[src/rtl/uart_tx_fifo_drain.sv]
// UART 8N1 transmitter draining a registered-read FIFO onto a tx line.
// Ports: clk, rst (async low), fifo_empty/fifo_dout in; fifo_pop, tx, busy, frame_done out.
module uart_tx_fifo_drain #(
  parameter int CLKS_PER_BIT = 868,
  parameter int DATA_WIDTH   = 8,
  parameter int STOP_BITS    = 1
) (
  input  logic                  clk,
  input  logic                  rst,
  input  logic                  fifo_empty,
  input  logic [DATA_WIDTH-1:0] fifo_dout,
  output logic                  fifo_pop,
  output logic                  tx,
  output logic                  busy,
  output logic                  frame_done
);

  localparam int CW = $clog2(CLKS_PER_BIT);
  localparam int BW = $clog2(DATA_WIDTH) + 1;

  localparam logic [CW-1:0] CNT_LAST = CW'(CLKS_PER_BIT - 1);
  localparam logic [CW-1:0] CNT_PRE  = CW'(CLKS_PER_BIT - 2);
  localparam logic [BW-1:0] DAT_LAST = BW'(DATA_WIDTH - 1);
  localparam logic [BW-1:0] STP_LAST = BW'(STOP_BITS - 1);

  typedef enum logic [2:0] {
    IDLE,
    POP,
    LOAD,
    START,
    DATA,
    STOP
  } state_e;

  state_e                state_q;
  logic [CW-1:0]         baud_q;
  logic [BW-1:0]         bit_q;
  logic [DATA_WIDTH-1:0] shift_q;
  logic                  tx_q;
  logic                  pop_q;
  logic                  busy_q;
  logic                  done_q;

  // Outputs are registered with the value belonging to the next state.
  // bit_q doubles as the stop-bit counter while in STOP.
  always_ff @(posedge clk or negedge rst) begin
    if (!rst) begin
      state_q <= IDLE;
      baud_q  <= '0;
      bit_q   <= '0;
      shift_q <= '0;
      tx_q    <= 1'b1;
      pop_q   <= 1'b0;
      busy_q  <= 1'b0;
      done_q  <= 1'b0;
    end else begin
      pop_q  <= 1'b0;
      done_q <= 1'b0;
      unique case (state_q)
        IDLE: begin
          if (!fifo_empty) begin
            state_q <= POP;
            pop_q   <= 1'b1;
            busy_q  <= 1'b1;
          end
        end
        POP: begin
          state_q <= LOAD;
        end
        LOAD: begin
          // fifo_dout is valid only in this cycle
          shift_q <= fifo_dout;
          baud_q  <= '0;
          bit_q   <= '0;
          tx_q    <= 1'b0;
          state_q <= START;
        end
        START: begin
          if (baud_q == CNT_LAST) begin
            baud_q  <= '0;
            bit_q   <= '0;
            tx_q    <= shift_q[0];
            state_q <= DATA;
          end else begin
            baud_q <= baud_q + 1'b1;
          end
        end
        DATA: begin
          if (baud_q == CNT_LAST) begin
            baud_q  <= '0;
            shift_q <= shift_q >> 1;
            if (bit_q == DAT_LAST) begin
              bit_q   <= '0;
              tx_q    <= 1'b1;
              state_q <= STOP;
            end else begin
              bit_q <= bit_q + 1'b1;
              tx_q  <= shift_q[1];
            end
          end else begin
            baud_q <= baud_q + 1'b1;
          end
        end
        STOP: begin
          // set one edge early so the pulse sits on the last stop cycle
          if (baud_q == CNT_PRE && bit_q == STP_LAST) begin
            done_q <= 1'b1;
          end
          if (baud_q == CNT_LAST) begin
            baud_q <= '0;
            if (bit_q == STP_LAST) begin
              bit_q   <= '0;
              busy_q  <= 1'b0;
              state_q <= IDLE;
            end else begin
              bit_q <= bit_q + 1'b1;
            end
          end else begin
            baud_q <= baud_q + 1'b1;
          end
        end
        default: begin
          state_q <= IDLE;
          tx_q    <= 1'b1;
          busy_q  <= 1'b0;
        end
      endcase
    end
  end

  assign fifo_pop   = pop_q;
  assign tx         = tx_q;
  assign busy       = busy_q;
  assign frame_done = done_q;

endmodule
[config.mk]
export PLATFORM = ihp-sg13g2
export DESIGN_NAME = uart_tx_fifo_drain
export DESIGN_NICKNAME = d
export VERILOG_FILES = /design/src/rtl/uart_tx_fifo_drain.sv
export SDC_FILE = /design/constraint.sdc
export NUM_CORES = 1
export LEC_CHECK = 0
export BUFFER_PORTS_ARGS = -buffer_cell sg13g2_buf_2
export CAP_MARGIN = 20
export CORE_UTILIZATION = 53
export DETAILED_ROUTE_END_ITERATION = 10
export PLACE_DENSITY = 0.83
export SYNTH_ARGS = -nofsm -noshare
export SYNTH_HDL_FRONTEND = slang
export SYNTH_SLANG_ARGS = --single-unit
[constraint.sdc]
create_clock -name clk -period 1.16 [get_ports clk]
set_input_delay 0.058 -clock clk [delete_from_list [all_inputs] [get_ports clk]]
set_output_delay 0.058 -clock clk [all_outputs]
set_load 0.02 [all_outputs]
### Word level (Yosys, flattened, before mapping)

Index checks and enable logic that the tools add are counted.

| word-level totals | value |
|---|---|
| output and inout port bits | 4 |
| input port bits | 11 |
| flip-flop bits (word level) | 29 |
| word-level logic and storage cells | 69 |

| operators by class | value |
|---|---|
| bitwise logic cells | 2 |
| mux-type cells | 29 |
| reductions and logical operators | 14 |
| add/sub/neg operators | 2 |
| eq/ne operators | 14 |

Operators by type and width:

| kind | count |
|---|---|
| equality test 10 bit (second input constant) | 2 |
| two-way mux 4 bit | 5 |
| one-hot mux 10 bit (2 select lines) | 1 |
| two-way mux 3 bit | 6 |
| one-hot mux 3 bit (6 select lines) | 1 |
| one-hot mux 4 bit (4 select lines) | 1 |
| one-hot mux 8 bit (2 select lines) | 1 |
| inequality test 2 bit (second input constant) | 6 |
| adder 10 x 1 -> 10 bit (second input constant) | 1 |
| two-way mux 1 bit | 10 |
| two-way mux 10 bit | 1 |
| two-way mux 8 bit | 1 |
| AND reduction 4 bit | 2 |
| equality test 3 x 2 -> 1 bit (second input constant) | 2 |
| equality test 3 bit (second input constant) | 2 |
| AND reduction 6 bit | 1 |
| OR reduction 3 bit | 2 |
| adder 4 x 1 -> 4 bit (second input constant) | 1 |
| equality test 4 x 3 -> 1 bit (second input constant) | 1 |
| zero test 4 bit | 1 |
| one-hot mux 1 bit (4 select lines) | 1 |
| nonzero test 2 bit | 2 |
| nonzero test 4 bit | 1 |
| OR reduction 4 bit | 1 |
| other kinds (7) | 8 |

### Longest topological paths before layout

Gate-level depths: netlist of run 1.

| logic depth | value |
|---|---|
| word-level depth | 4 |
| gate-level depth with buffers | 7 |
| mapped depth without buffers | 5 |

### Worst setup path before layout of run 1

Ideal clock, no wire load.

| timing | value |
|---|---|
| path type | reg2reg |
| start | reg baud_q[5] |
| end | reg shift_q[1] |
| setup time | 0.118 ns |
| required time | 1.042 ns |
| stages on the path, launching flop included | 8 |
| period minus slack after synthesis | 1.122 ns |
| data arrival time | 1.004 ns |
| buffers on the path | 2 |
| slack | 0.038 ns |
| path through | dfrbpq_1 > and2_2 > and4_1 > buf_8 > and2_2 > buf_8 > a21oi_2 > mux2_1 |

| between the ends | value |
|---|---|
| word-level cells in the longest chain between the ends | 3 |

RTL lines:

| what | line | source |
|---|---|---|
| start: declaration | 36 | `logic [CW-1:0] baud_q;` |
| start signal: assignment | 85 | `baud_q <= baud_q + 1'b1;` |
| start signal: assignment | 101 | `baud_q <= baud_q + 1'b1;` |
| start signal: assignment | 119 | `baud_q <= baud_q + 1'b1;` |
| equality test 10 bit | 89 | `if (baud_q == CNT_LAST) begin` |
| inequality test 2 bit (no source line) | -- |  |
| AND reduction 2 bit (no source line) | -- |  |
| end signal: assignment | 72 | `shift_q <= fifo_dout;` |
| end signal: assignment | 91 | `shift_q <= shift_q >> 1;` |
| end: declaration | 38 | `logic [DATA_WIDTH-1:0] shift_q;` |

Every way passes these cells.
A chain may end at the register's enable or synchronous reset.

### Final worst setup path of run 1

| timing | value |
|---|---|
| start | reg baud_q[8] |
| end | reg tx_q (netlist: tx) |

| between the ends | value |
|---|---|
| word-level cells in the longest chain between the ends | 3 |
| elaborated cells on any way between the ends | 4 |
| classes of those cells | eq/ne: 3; reduce/logical: 1 |

RTL lines:

| what | line | source |
|---|---|---|
| equality test 10 bit * | 79, 89 |  |
| inequality test 2 bit (no source line) | -- |  |
| AND reduction 3 bit (no source line) * | -- |  |
| end signal: assignment | 82 | `tx_q <= shift_q[0];` |
| end signal: assignment | 98 | `tx_q <= shift_q[1];` |
| end: declaration | 39 | `logic tx_q;` |

Every way passes the cells marked *; elsewhere a longest branch is shown, timed or not.

==> flow_summary.toml, run 1 <==
[grt]
grt_pass1_vias = 1382
grt_usage_pct = 6.40
grt_start_max_net_pins = 9
overflow = 0
antenna_found_initial = 0
grt_pass1_wl_mm = 8.38

[floorplan]
tap_cells = 0
coreArea_um2 = 5340
die_w_um = 110
die_h_um = 110
initial_core_util_pct = 55.4
pin_count = 15
rows = 19
die_area_um2 = 12000

[yosys]
yosysTopAreaCell = "dfrbpq_1"
ys_top_cells_by_area = "dfrbpq_1 (48%), mux2_1 (8.6%), nor2_1 (4.4%), o21ai_1 (3.7%), mux2_2 (3.4%)"
synth_ff_type = "dfrbpq_1"
ys_ff_latch = 29
synth_top_area_share_pct = 48.0
syn_nets = 178
synthDistinctLibCells = 32
postSynthAreaPerCell_um2 = 17.7
synth_area_um2 = 2960
synthCells = 167
post-synth-top-count-cell = "dfrbpq_1"
synth_common_cells = "dfrbpq_1 (29), nor2_1 (18), mux2_1 (14), o21ai_1 (12), inv_1 (10)"
ys_warn_count = 1
seq_area_frac_synth_pct = 48.0

[sta]
finalWorstSetupSlack_ps = 46.3
post-route-period-util_pct = 96.0
finClkSkew_ps = 3.44
drv_slew = 0
hold_violations = 0
worstMarginPinSlew_ps = 218
drv_fanout = 0
fmax_mhz = 898
rsz0062_at_grt = "true"
setup_viol = 0
slew_headroom_pct = 91.3
fin_setup_tns_ps = 0
timing.final.crit_period_ps = 1110

[final_layout]
final_nets = 229
nFillCells = 259
drive_above_1_share_pct = 24.2
finalInstanceArea_um2 = 3460
final-seq-area_um2 = 1430
syn2layout_area_growth_pct = 16.9
multiInputGateArea_um2 = 1400
antenna_cells = 0

[setup_path]
critPathTopFamily = "simple AND/OR/NAND/NOR gates"
path_cells = "nor2b_2 -> and4_2 -> buf_1 -> a22oi_1 -> a22oi_1 -> mux2_1"
critical_path_arrival_ps = 1220
cpMostUsedCell = "a22oi_1"
cpMaxStageDelayCell = "and4_2"
end_kind = "flop"
worstPathMaxFanout = 5
critical_path.max_stage_delay_ps = 230
critPathKind = "reg -> reg"
critPathLaunchType = "flop"
critPathRequiredTime_ps = 1260
crit_buf_inv = 1

[cts]
cts_tree = "built"
clk_pin_slew_worst_paths_ps = 40
clock-sinks = 29
htreeDepth = 3
cts_buffers = 9
cts_max_path_buffers = 2
cts_root_buffer = "buf_4"
insertion_delay_ps = 220

[drt]
drt_pass1_iterations = 4
vias = 1432
drc = 0
final_antenna_net_count = 0
avgViaCountPerCell = 6.54
wl_per_cell_um = 23.5
finalWirelength_mm = 5.15
drtIter0Drc = 139

[pwr]
p_sw_uw = 272
p_leak_nw = 142
seq_power_share_pct = 69.4
internal_power_mw = 1.64
combPwrFrac_pct = 2.5
ir_worst_vdd_v = 0.00544
swShare_pct = 14.2
p_clk_share_pct = 28.1
powerDensity_nw_per_um2 = 552

[worst_hold_path]
hp-class = "in -> async"

[placed_design]
preCtsSetupSlack_ps = 11.8
io_buffer_count = 14
dp.final_hpwl_mm = 3.82
gp_congestion = 0.486
dpl-instance-area_um2 = 3160

[status]
status = "completed"

[flow_run]
drv_cap = 0
[state kept, by name, indices dropped and copies added, names as in the netlist]
signal,count
baud_q,10
bit_q,4
busy,1
fifo_pop,1
frame_done,1
shift_q,8
state_q,3
tx,1
[cell families after synthesis]
logic type | Yosys count | share of synthesized area (%)
DFF | 29 | 48.0
xor gates and xnor gates | 8 | 3.92
and+or+nand+nor | 59 | 18.2
buffers and inverters | 18 | 5.76
muxes | 19 | 11.9
AOI/OAI and AO/OA | 34 | 12.2
[per-stage QoR]
step                      total power [mW]  hold WS, ps  utilization [%]  std cells
after floorplan                       1.35          119                -        167
after global placement                1.38          188             59.2        199
after detailed placement              1.38          192             59.2        199
after CTS                             1.92         70.6             62.9        214
after global routing                  1.96         73.9             64.8        219
final                                 1.91         74.4             64.8        219
[worst register-to-register path: cells and delay by family, from the launching register on]
kind | cells | stage delay [ps]
simple gates | 2 | 330
compound gates | 2 | 200
flops | 1 | 190
mux | 1 | 180
buf+inv | 1 | 90
[placed cells by master (no fill, tap or decap), types with 2 or more instances in the layout]
cell type / instances
a21o_1: 2
a21oi_1: 6
a21oi_2: 2
a221oi_1: 5
a22oi_1: 7
and2_1: 2
and2_2: 2
and3_1: 3
buf_1: 25
buf_2: 19
buf_4: 10
buf_8: 2
dfrbpq_1: 25
dfrbpq_2: 4
inv_1: 13
mux2_1: 14
mux2_2: 5
nand2_1: 5
nand2b_2: 2
nand3_1: 7
nand4_1: 3
nor2_1: 16
nor2_2: 3
nor2b_1: 2
nor2b_2: 2
nor3_1: 4
nor4_1: 2
o21ai_1: 12
xnor2_1: 3
xor2_1: 5
[path summary, 6_finish.rpt]
path | start | endpoint | slack, ps | cells past startpoint
max | baud_q[8] | tx | 50 | 6
min reg2reg | shift_q[4] | shift_q[4] | 320 | 1
max reg2reg | baud_q[8] | tx | 50 | 6
max in group asynchronous | rst | busy | 820 | 2
min | rst | shift_q[2] | 70 | 1
min in group clk | fifo_dout[7] | shift_q[7] | 110 | 3
[routing by layer]
metal   track usage (%)  vias to the layer above  wire [µm]
Metal4            0.200                        0        236
Metal5                0                        -          0
Metal2             17.9                      658       2820
Metal1                -                      722          -
Metal3             8.79                       52       2100
[power groups by stage]
stage | Sequential [mW] | Combinational [mW] | Clock (mW)
after detailed placement | 1.34 | 0.0471 | 0
final | 1.33 | 0.0482 | 0.537
after floorplan | 1.34 | 0.0170 | 0
after global placement | 1.34 | 0.0442 | 0
after global routing | 1.33 | 0.0530 | 0.584
after CTS | 1.33 | 0.0486 | 0.543
[layout make-up]
class | instances | share of cell area (%)
flip-flops and latches | 29 | 41.2
multi-input cells | 120 | 40.5
repair buffers | 48 | 12.5
clock buffers | 9 | 3.77
inverters | 10 | 1.57
clock inverters | 3 | 0.472
[repair_timing]
item / 4_1_cts / 5_1_grt
setup buffers: 2 / 5
gates resized for setup: 0 / 19
gates cloned: 0 / 0
endpoints found under the setup margin: 4 / 23
pin swaps: 2 / 3
endpoints found under the hold margin: 2 / 0
hold buffers: 1 / 0
(Power assumes the default switching activity.)
==> run 2: changes to the inputs <==
CORE_UTILIZATION = 50   (was 53)
HOLD_SLACK_MARGIN = 0.12   (was not set)
PLACE_DENSITY = 0.79   (was 0.83)
==> run 2 against run 1 <==
Against the previous run: maximum frequency down 2.1%; non-clock buffer count down 3; clock power down 3.9%; final cell count down 1.4%; sequential power about the same; global-route usage down 0.62 points; register-to-register slack worse by 20 ps; critical path depth down 1; worst setup slack worse by 24 ps; power down 0.63%.
==> flow_summary.toml, run 2 (synthesis gave the netlist of run 1 again) <==
[sta]
setup_viol = 0
finClkSkew_ps = 2.22
post-route-period-util_pct = 98.1
worstMarginPinSlew_ps = 212
hold_violations = 0
slew_headroom_pct = 91.5
timing.final.crit_period_ps = 1140
drv_slew = 0
rsz0062_at_grt = "true"
fmax_mhz = 879
fin_setup_tns_ps = 0
drv_fanout = 0

[setup_path]
worstPathMaxFanout = 8
critPathLaunchType = "flop"
critPathRequiredTime_ps = 1250
cpMaxStageDelayCell = "dfrbpq_1"
critical_path_arrival_ps = 1230
critical_path.max_stage_delay_ps = 250
path_cells = "nand2b_2 -> nor2_1 -> buf_2 -> mux2_2 -> mux2_1"
critPathKind = "reg -> reg"
end_kind = "flop"
reg2reg_depth = 5

[final_layout]
largest_reg_flops = 10
utilization_pct = 63.1
fin_cells = 216
antenna_cells = 0
drive_above_1_share_pct = 22.7
top_regs = "baud_q x10, shift_q x8, bit_q x4"
multiInputGateArea_um2 = 1390
final-seq-area_um2 = 1430
layout_common_cells = "dfrbpq_1 (24), buf_1 (21), nor2_1 (17), buf_2 (17), mux2_1 (14)"
top_register = "baud_q"
syn2layout_area_growth_pct = 16.9
nFillCells = 270
mostFrequentLayoutCell = "dfrbpq_1"
final_nets = 226

[status]
status = "completed"

[grt]
overflow = 0
grt_usage_pct = 5.78
use_metal3_pct = 8.72
antenna_found_initial = 0
gr-usage-metal2_pct = 15.2
grt_pass1_wl_mm = 7.91
top_usage_layer = "Metal2"
grt_use_metal4_pct = 0
grt_pass1_vias = 1311
grt_start_max_net_pins = 9

[cts]
insertion_delay_ps = 210
clock-sinks = 29
cts_buffers = 9
cts_tree = "built"
clk_pin_slew_worst_paths_ps = 40
cts_root_buffer = "buf_4"
htreeDepth = 3
cts_max_path_buffers = 2

[drt]
drtIter0Drc = 132
wl_per_cell_um = 22.6
drc = 0
finalWirelength_mm = 4.87
drt_pass1_iterations = 4
avgViaCountPerCell = 6.31
vias = 1362
final_antenna_net_count = 0

[pwr]
powerDensity_nw_per_um2 = 549
ir_worst_vdd_v = 0.00649
p_leak_nw = 149

[floorplan]
die_w_um = 112
coreArea_um2 = 5480
tap_cells = 0
pin_count = 15
die_area_um2 = 12500
initial_core_util_pct = 54.0
rows = 19
die_h_um = 112

[flow_run]
drv_cap = 0

[worst_hold_path]
min_path_cells = 3
hp-class = "in -> reg"

[placed_design]
dp.cells = 194
io_buffer_count = 14
gp_congestion = 0.476
dp.final_hpwl_mm = 3.60
==> run 2: final timing paths <==
path	slack [ps]	endpoint	from
worst min-delay path	140	shift_q[3]	fifo_dout[3]
worst min register to register	320	shift_q[3]	shift_q[3]
worst max-delay path	20	shift_q[4]	state_q[2]
worst max register to register	20	shift_q[4]	state_q[2]
min in group asynchronous	440	busy	rst
max in group asynchronous	440	state_q[1]	rst
==> run 2: final cells by class <==
class / instances / area share [%]
timing repair buffer: 45 / 12.6
clock inverter: 3 / 0.472
sequential: 29 / 41.3
inverter: 10 / 1.57
clock buffer: 9 / 3.78
multi-input combinational: 120 / 40.3
==> run 2: report_power, final <==
part           total [mW]  switching, mW  internal, mW
Sequential           1.33        0.00538          1.32
Combinational      0.0554         0.0209        0.0344
Clock               0.516          0.225         0.290
Total                1.90          0.252          1.65
==> run 2: metrics by stage <==
stage	setup WS [ps]	hold WS, ps	cell area [µm²]	power, mW
after detailed placement	24.4	200	3130	1.38
final	22.2	139	3460	1.90
after CTS	1.90	121	3340	1.91
after floorplan	38.2	119	2960	1.35
after global placement	34.5	194	3130	1.38
after global routing	-47.5	123	3460	1.97
==> run 2: layer usage <==
layer   up-vias  wire length, µm
Metal5        -                0
Metal4        0              163
Metal3       42             1920
Metal2      604             2790
Metal1      716                -
==> run 2: critical path: cells and delay by family, from the launching register on <==
family	cells	cell delay [ps]
buffers and inverters	1	180
DFF	1	250
muxes	2	320
and+or+nand+nor	2	260
==> run 2: what timing repair did <==
action,CTS,global route
hold endpoints to repair,8,1
gates resized for setup,0,15
setup buffers,0,5
setup endpoints to repair,0,21
hold buffers,4,1
==> run 3: changes to the inputs <==
CORE_MARGIN = 20   (was not set)
==> run 3 against run 2 <==
Against the previous run: routed wire length up 10%; sequential power about the same; clock skew about the same; power up 0.89%; maximum frequency up 1.4%; worst setup slack better by 16 ps; largest power group unchanged; sequential cell count unchanged; worst hold slack worse by 1.1 ps; count of clock-buffer cells in the layout unchanged; critical endpoint is now state_q[0]; register-to-register slack better by 20 ps; combinational power up 10%.
==> flow_summary.toml, run 3 (synthesis gave the netlist of run 1 again) <==
[status]
status = "completed"

[floorplan]
coreArea_um2 = 5480
pin_count = 15
die_h_um = 117
die_area_um2 = 13700
initial_core_util_pct = 54.0
rows = 19
die_w_um = 117
tap_cells = 0

[cts]
cts_root_buffer = "buf_4"
clk_pin_slew_worst_paths_ps = 40
insertion_delay_ps = 220
htreeDepth = 3
clock-sinks = 29
cts_max_path_buffers = 2
cts_buffers = 9
cts_tree = "built"

[drt]
drt_pass1_iterations = 4
wl_per_cell_um = 24.3
avgViaCountPerCell = 6.54
vias = 1445
metal2_length_mm = 3.02
routed-wl-metal4_um = 214
finalWirelength_mm = 5.37
highest_layer = "Metal4"
wl_metal3_mm = 2.14
drtIter0Drc = 103
drc = 0
final_antenna_net_count = 0

[pwr]
total_power_mw = 1.92
ir_worst_vdd_v = 0.00359
powerDensity_nw_per_um2 = 544
p_leak_nw = 146

[setup_path]
path_cells = "and2_2 -> and4_2 -> buf_8 -> nand3_1 -> a221oi_1 -> a221oi_1"
cpMaxStageDelayCell = "and4_2"
end_kind = "flop"
critical_path_arrival_ps = 1210
critPathLaunchType = "flop"
cpMostUsedCell = "a221oi_1"
critPathRequiredTime_ps = 1250
critical_path.max_stage_delay_ps = 220
critPathKind = "reg -> reg"
worstPathMaxFanout = 7

[final_layout]
antenna_cells = 0
largest_reg_flops = 10
top_register = "baud_q"
final_nets = 231
layout_common_cells = "dfrbpq_1 (26), buf_1 (21), buf_2 (18)"
utilization_pct = 64.3
top_regs = "baud_q x10, shift_q x8, bit_q x4"
syn2layout_area_growth_pct = 18.9
mostFrequentLayoutCell = "dfrbpq_1"
drive_above_1_share_pct = 23.5

[grt]
overflow = 0
grt_pass1_vias = 1331
antenna_found_initial = 0
grt_usage_pct = 5.37
grt_pass1_wl_mm = 8.14
grt_start_max_net_pins = 9

[sta]
finClkSkew_ps = 2.58
drv_fanout = 0
finalWorstSetupSlack_ps = 38.3
post-route-period-util_pct = 96.7
setup_viol = 0
fmax_mhz = 892
hold_violations = 0
worstMarginPinSlew_ps = 226
rsz0062_at_grt = "true"
drv_slew = 0
slew_headroom_pct = 91.0
timing.final.crit_period_ps = 1120
fin_setup_tns_ps = 0

[placed_design]
preCtsSetupSlack_ps = 9.95
gp_congestion = 0.478
io_buffer_count = 14
dp.final_hpwl_mm = 3.83

[worst_hold_path]
hp-class = "in -> reg"

[flow_run]
drv_cap = 0
==> run 3: critical path: cells and delay by family, from the launching register on <==
kind | cells | cell delay [ps]
buf+inv | 1 | 100
simple gates | 3 | 460
compound gates | 2 | 240
flops | 1 | 190
==> run 3: what timing repair did <==
item                                    CTS  global route
setup buffers                             2             7
hold buffers                              4             3
endpoints found under the hold margin     7             3
pin swaps                                 1             7
resized for setup                         0            16
endpoints found under the setup margin    3            21
==> run 3: layout make-up <==
| class | instances | area, µm² |
|---|---|---|
| Sequential cell | 29 | 1430 |
| Fill cell | 274 | 1960 |
| Timing Repair Buffer | 50 | 497 |
| Multi-Input combinational cell | 120 | 1390 |
| Clock inverter | 3 | 16.3 |
| Inverter | 10 | 58.1 |
| Clock buffer | 9 | 131 |
==> run 3: path summary, 6_finish.rpt <==
check | from | endpoint | slack [ps] | depth (start not counted)
worst max-delay path | baud_q[5] | state_q[0] | 40 | 6
worst min-delay path | fifo_dout[2] | shift_q[2] | 140 | 3
worst max register to register | baud_q[5] | state_q[0] | 40 | 6
worst min register to register | shift_q[2] | shift_q[2] | 320 | 1
max in group asynchronous | rst | shift_q[3] | 430 | 3
min in group asynchronous | rst | busy | 430 | 2
==> run 3: metal layers <==
layer | vias up | GRT usage (%)
Metal3 | 41 | 7.74
Metal2 | 680 | 14.6
Metal4 | 0 | 0
Metal1 | 724 | -
Metal5 | - | 0
==> run 3: through the flow <==
step,std cells,instance area [µm²],hold slack (ps)
6_report,221,3520,138
5_1_grt,221,3520,124
4_1_cts,211,3360,122
3_5_place_dp,193,3120,209
3_3_place_gp,193,3120,201
2_1_floorplan,167,2960,119
==> run 3: report_power, final <==
| part | switching [mW] | total (mW) | internal (mW) |
|---|---|---|---|
| Sequential | 0.00574 | 1.33 | 1.32 |
| Combinational | 0.0225 | 0.0610 | 0.0385 |
| Clock | 0.238 | 0.529 | 0.290 |
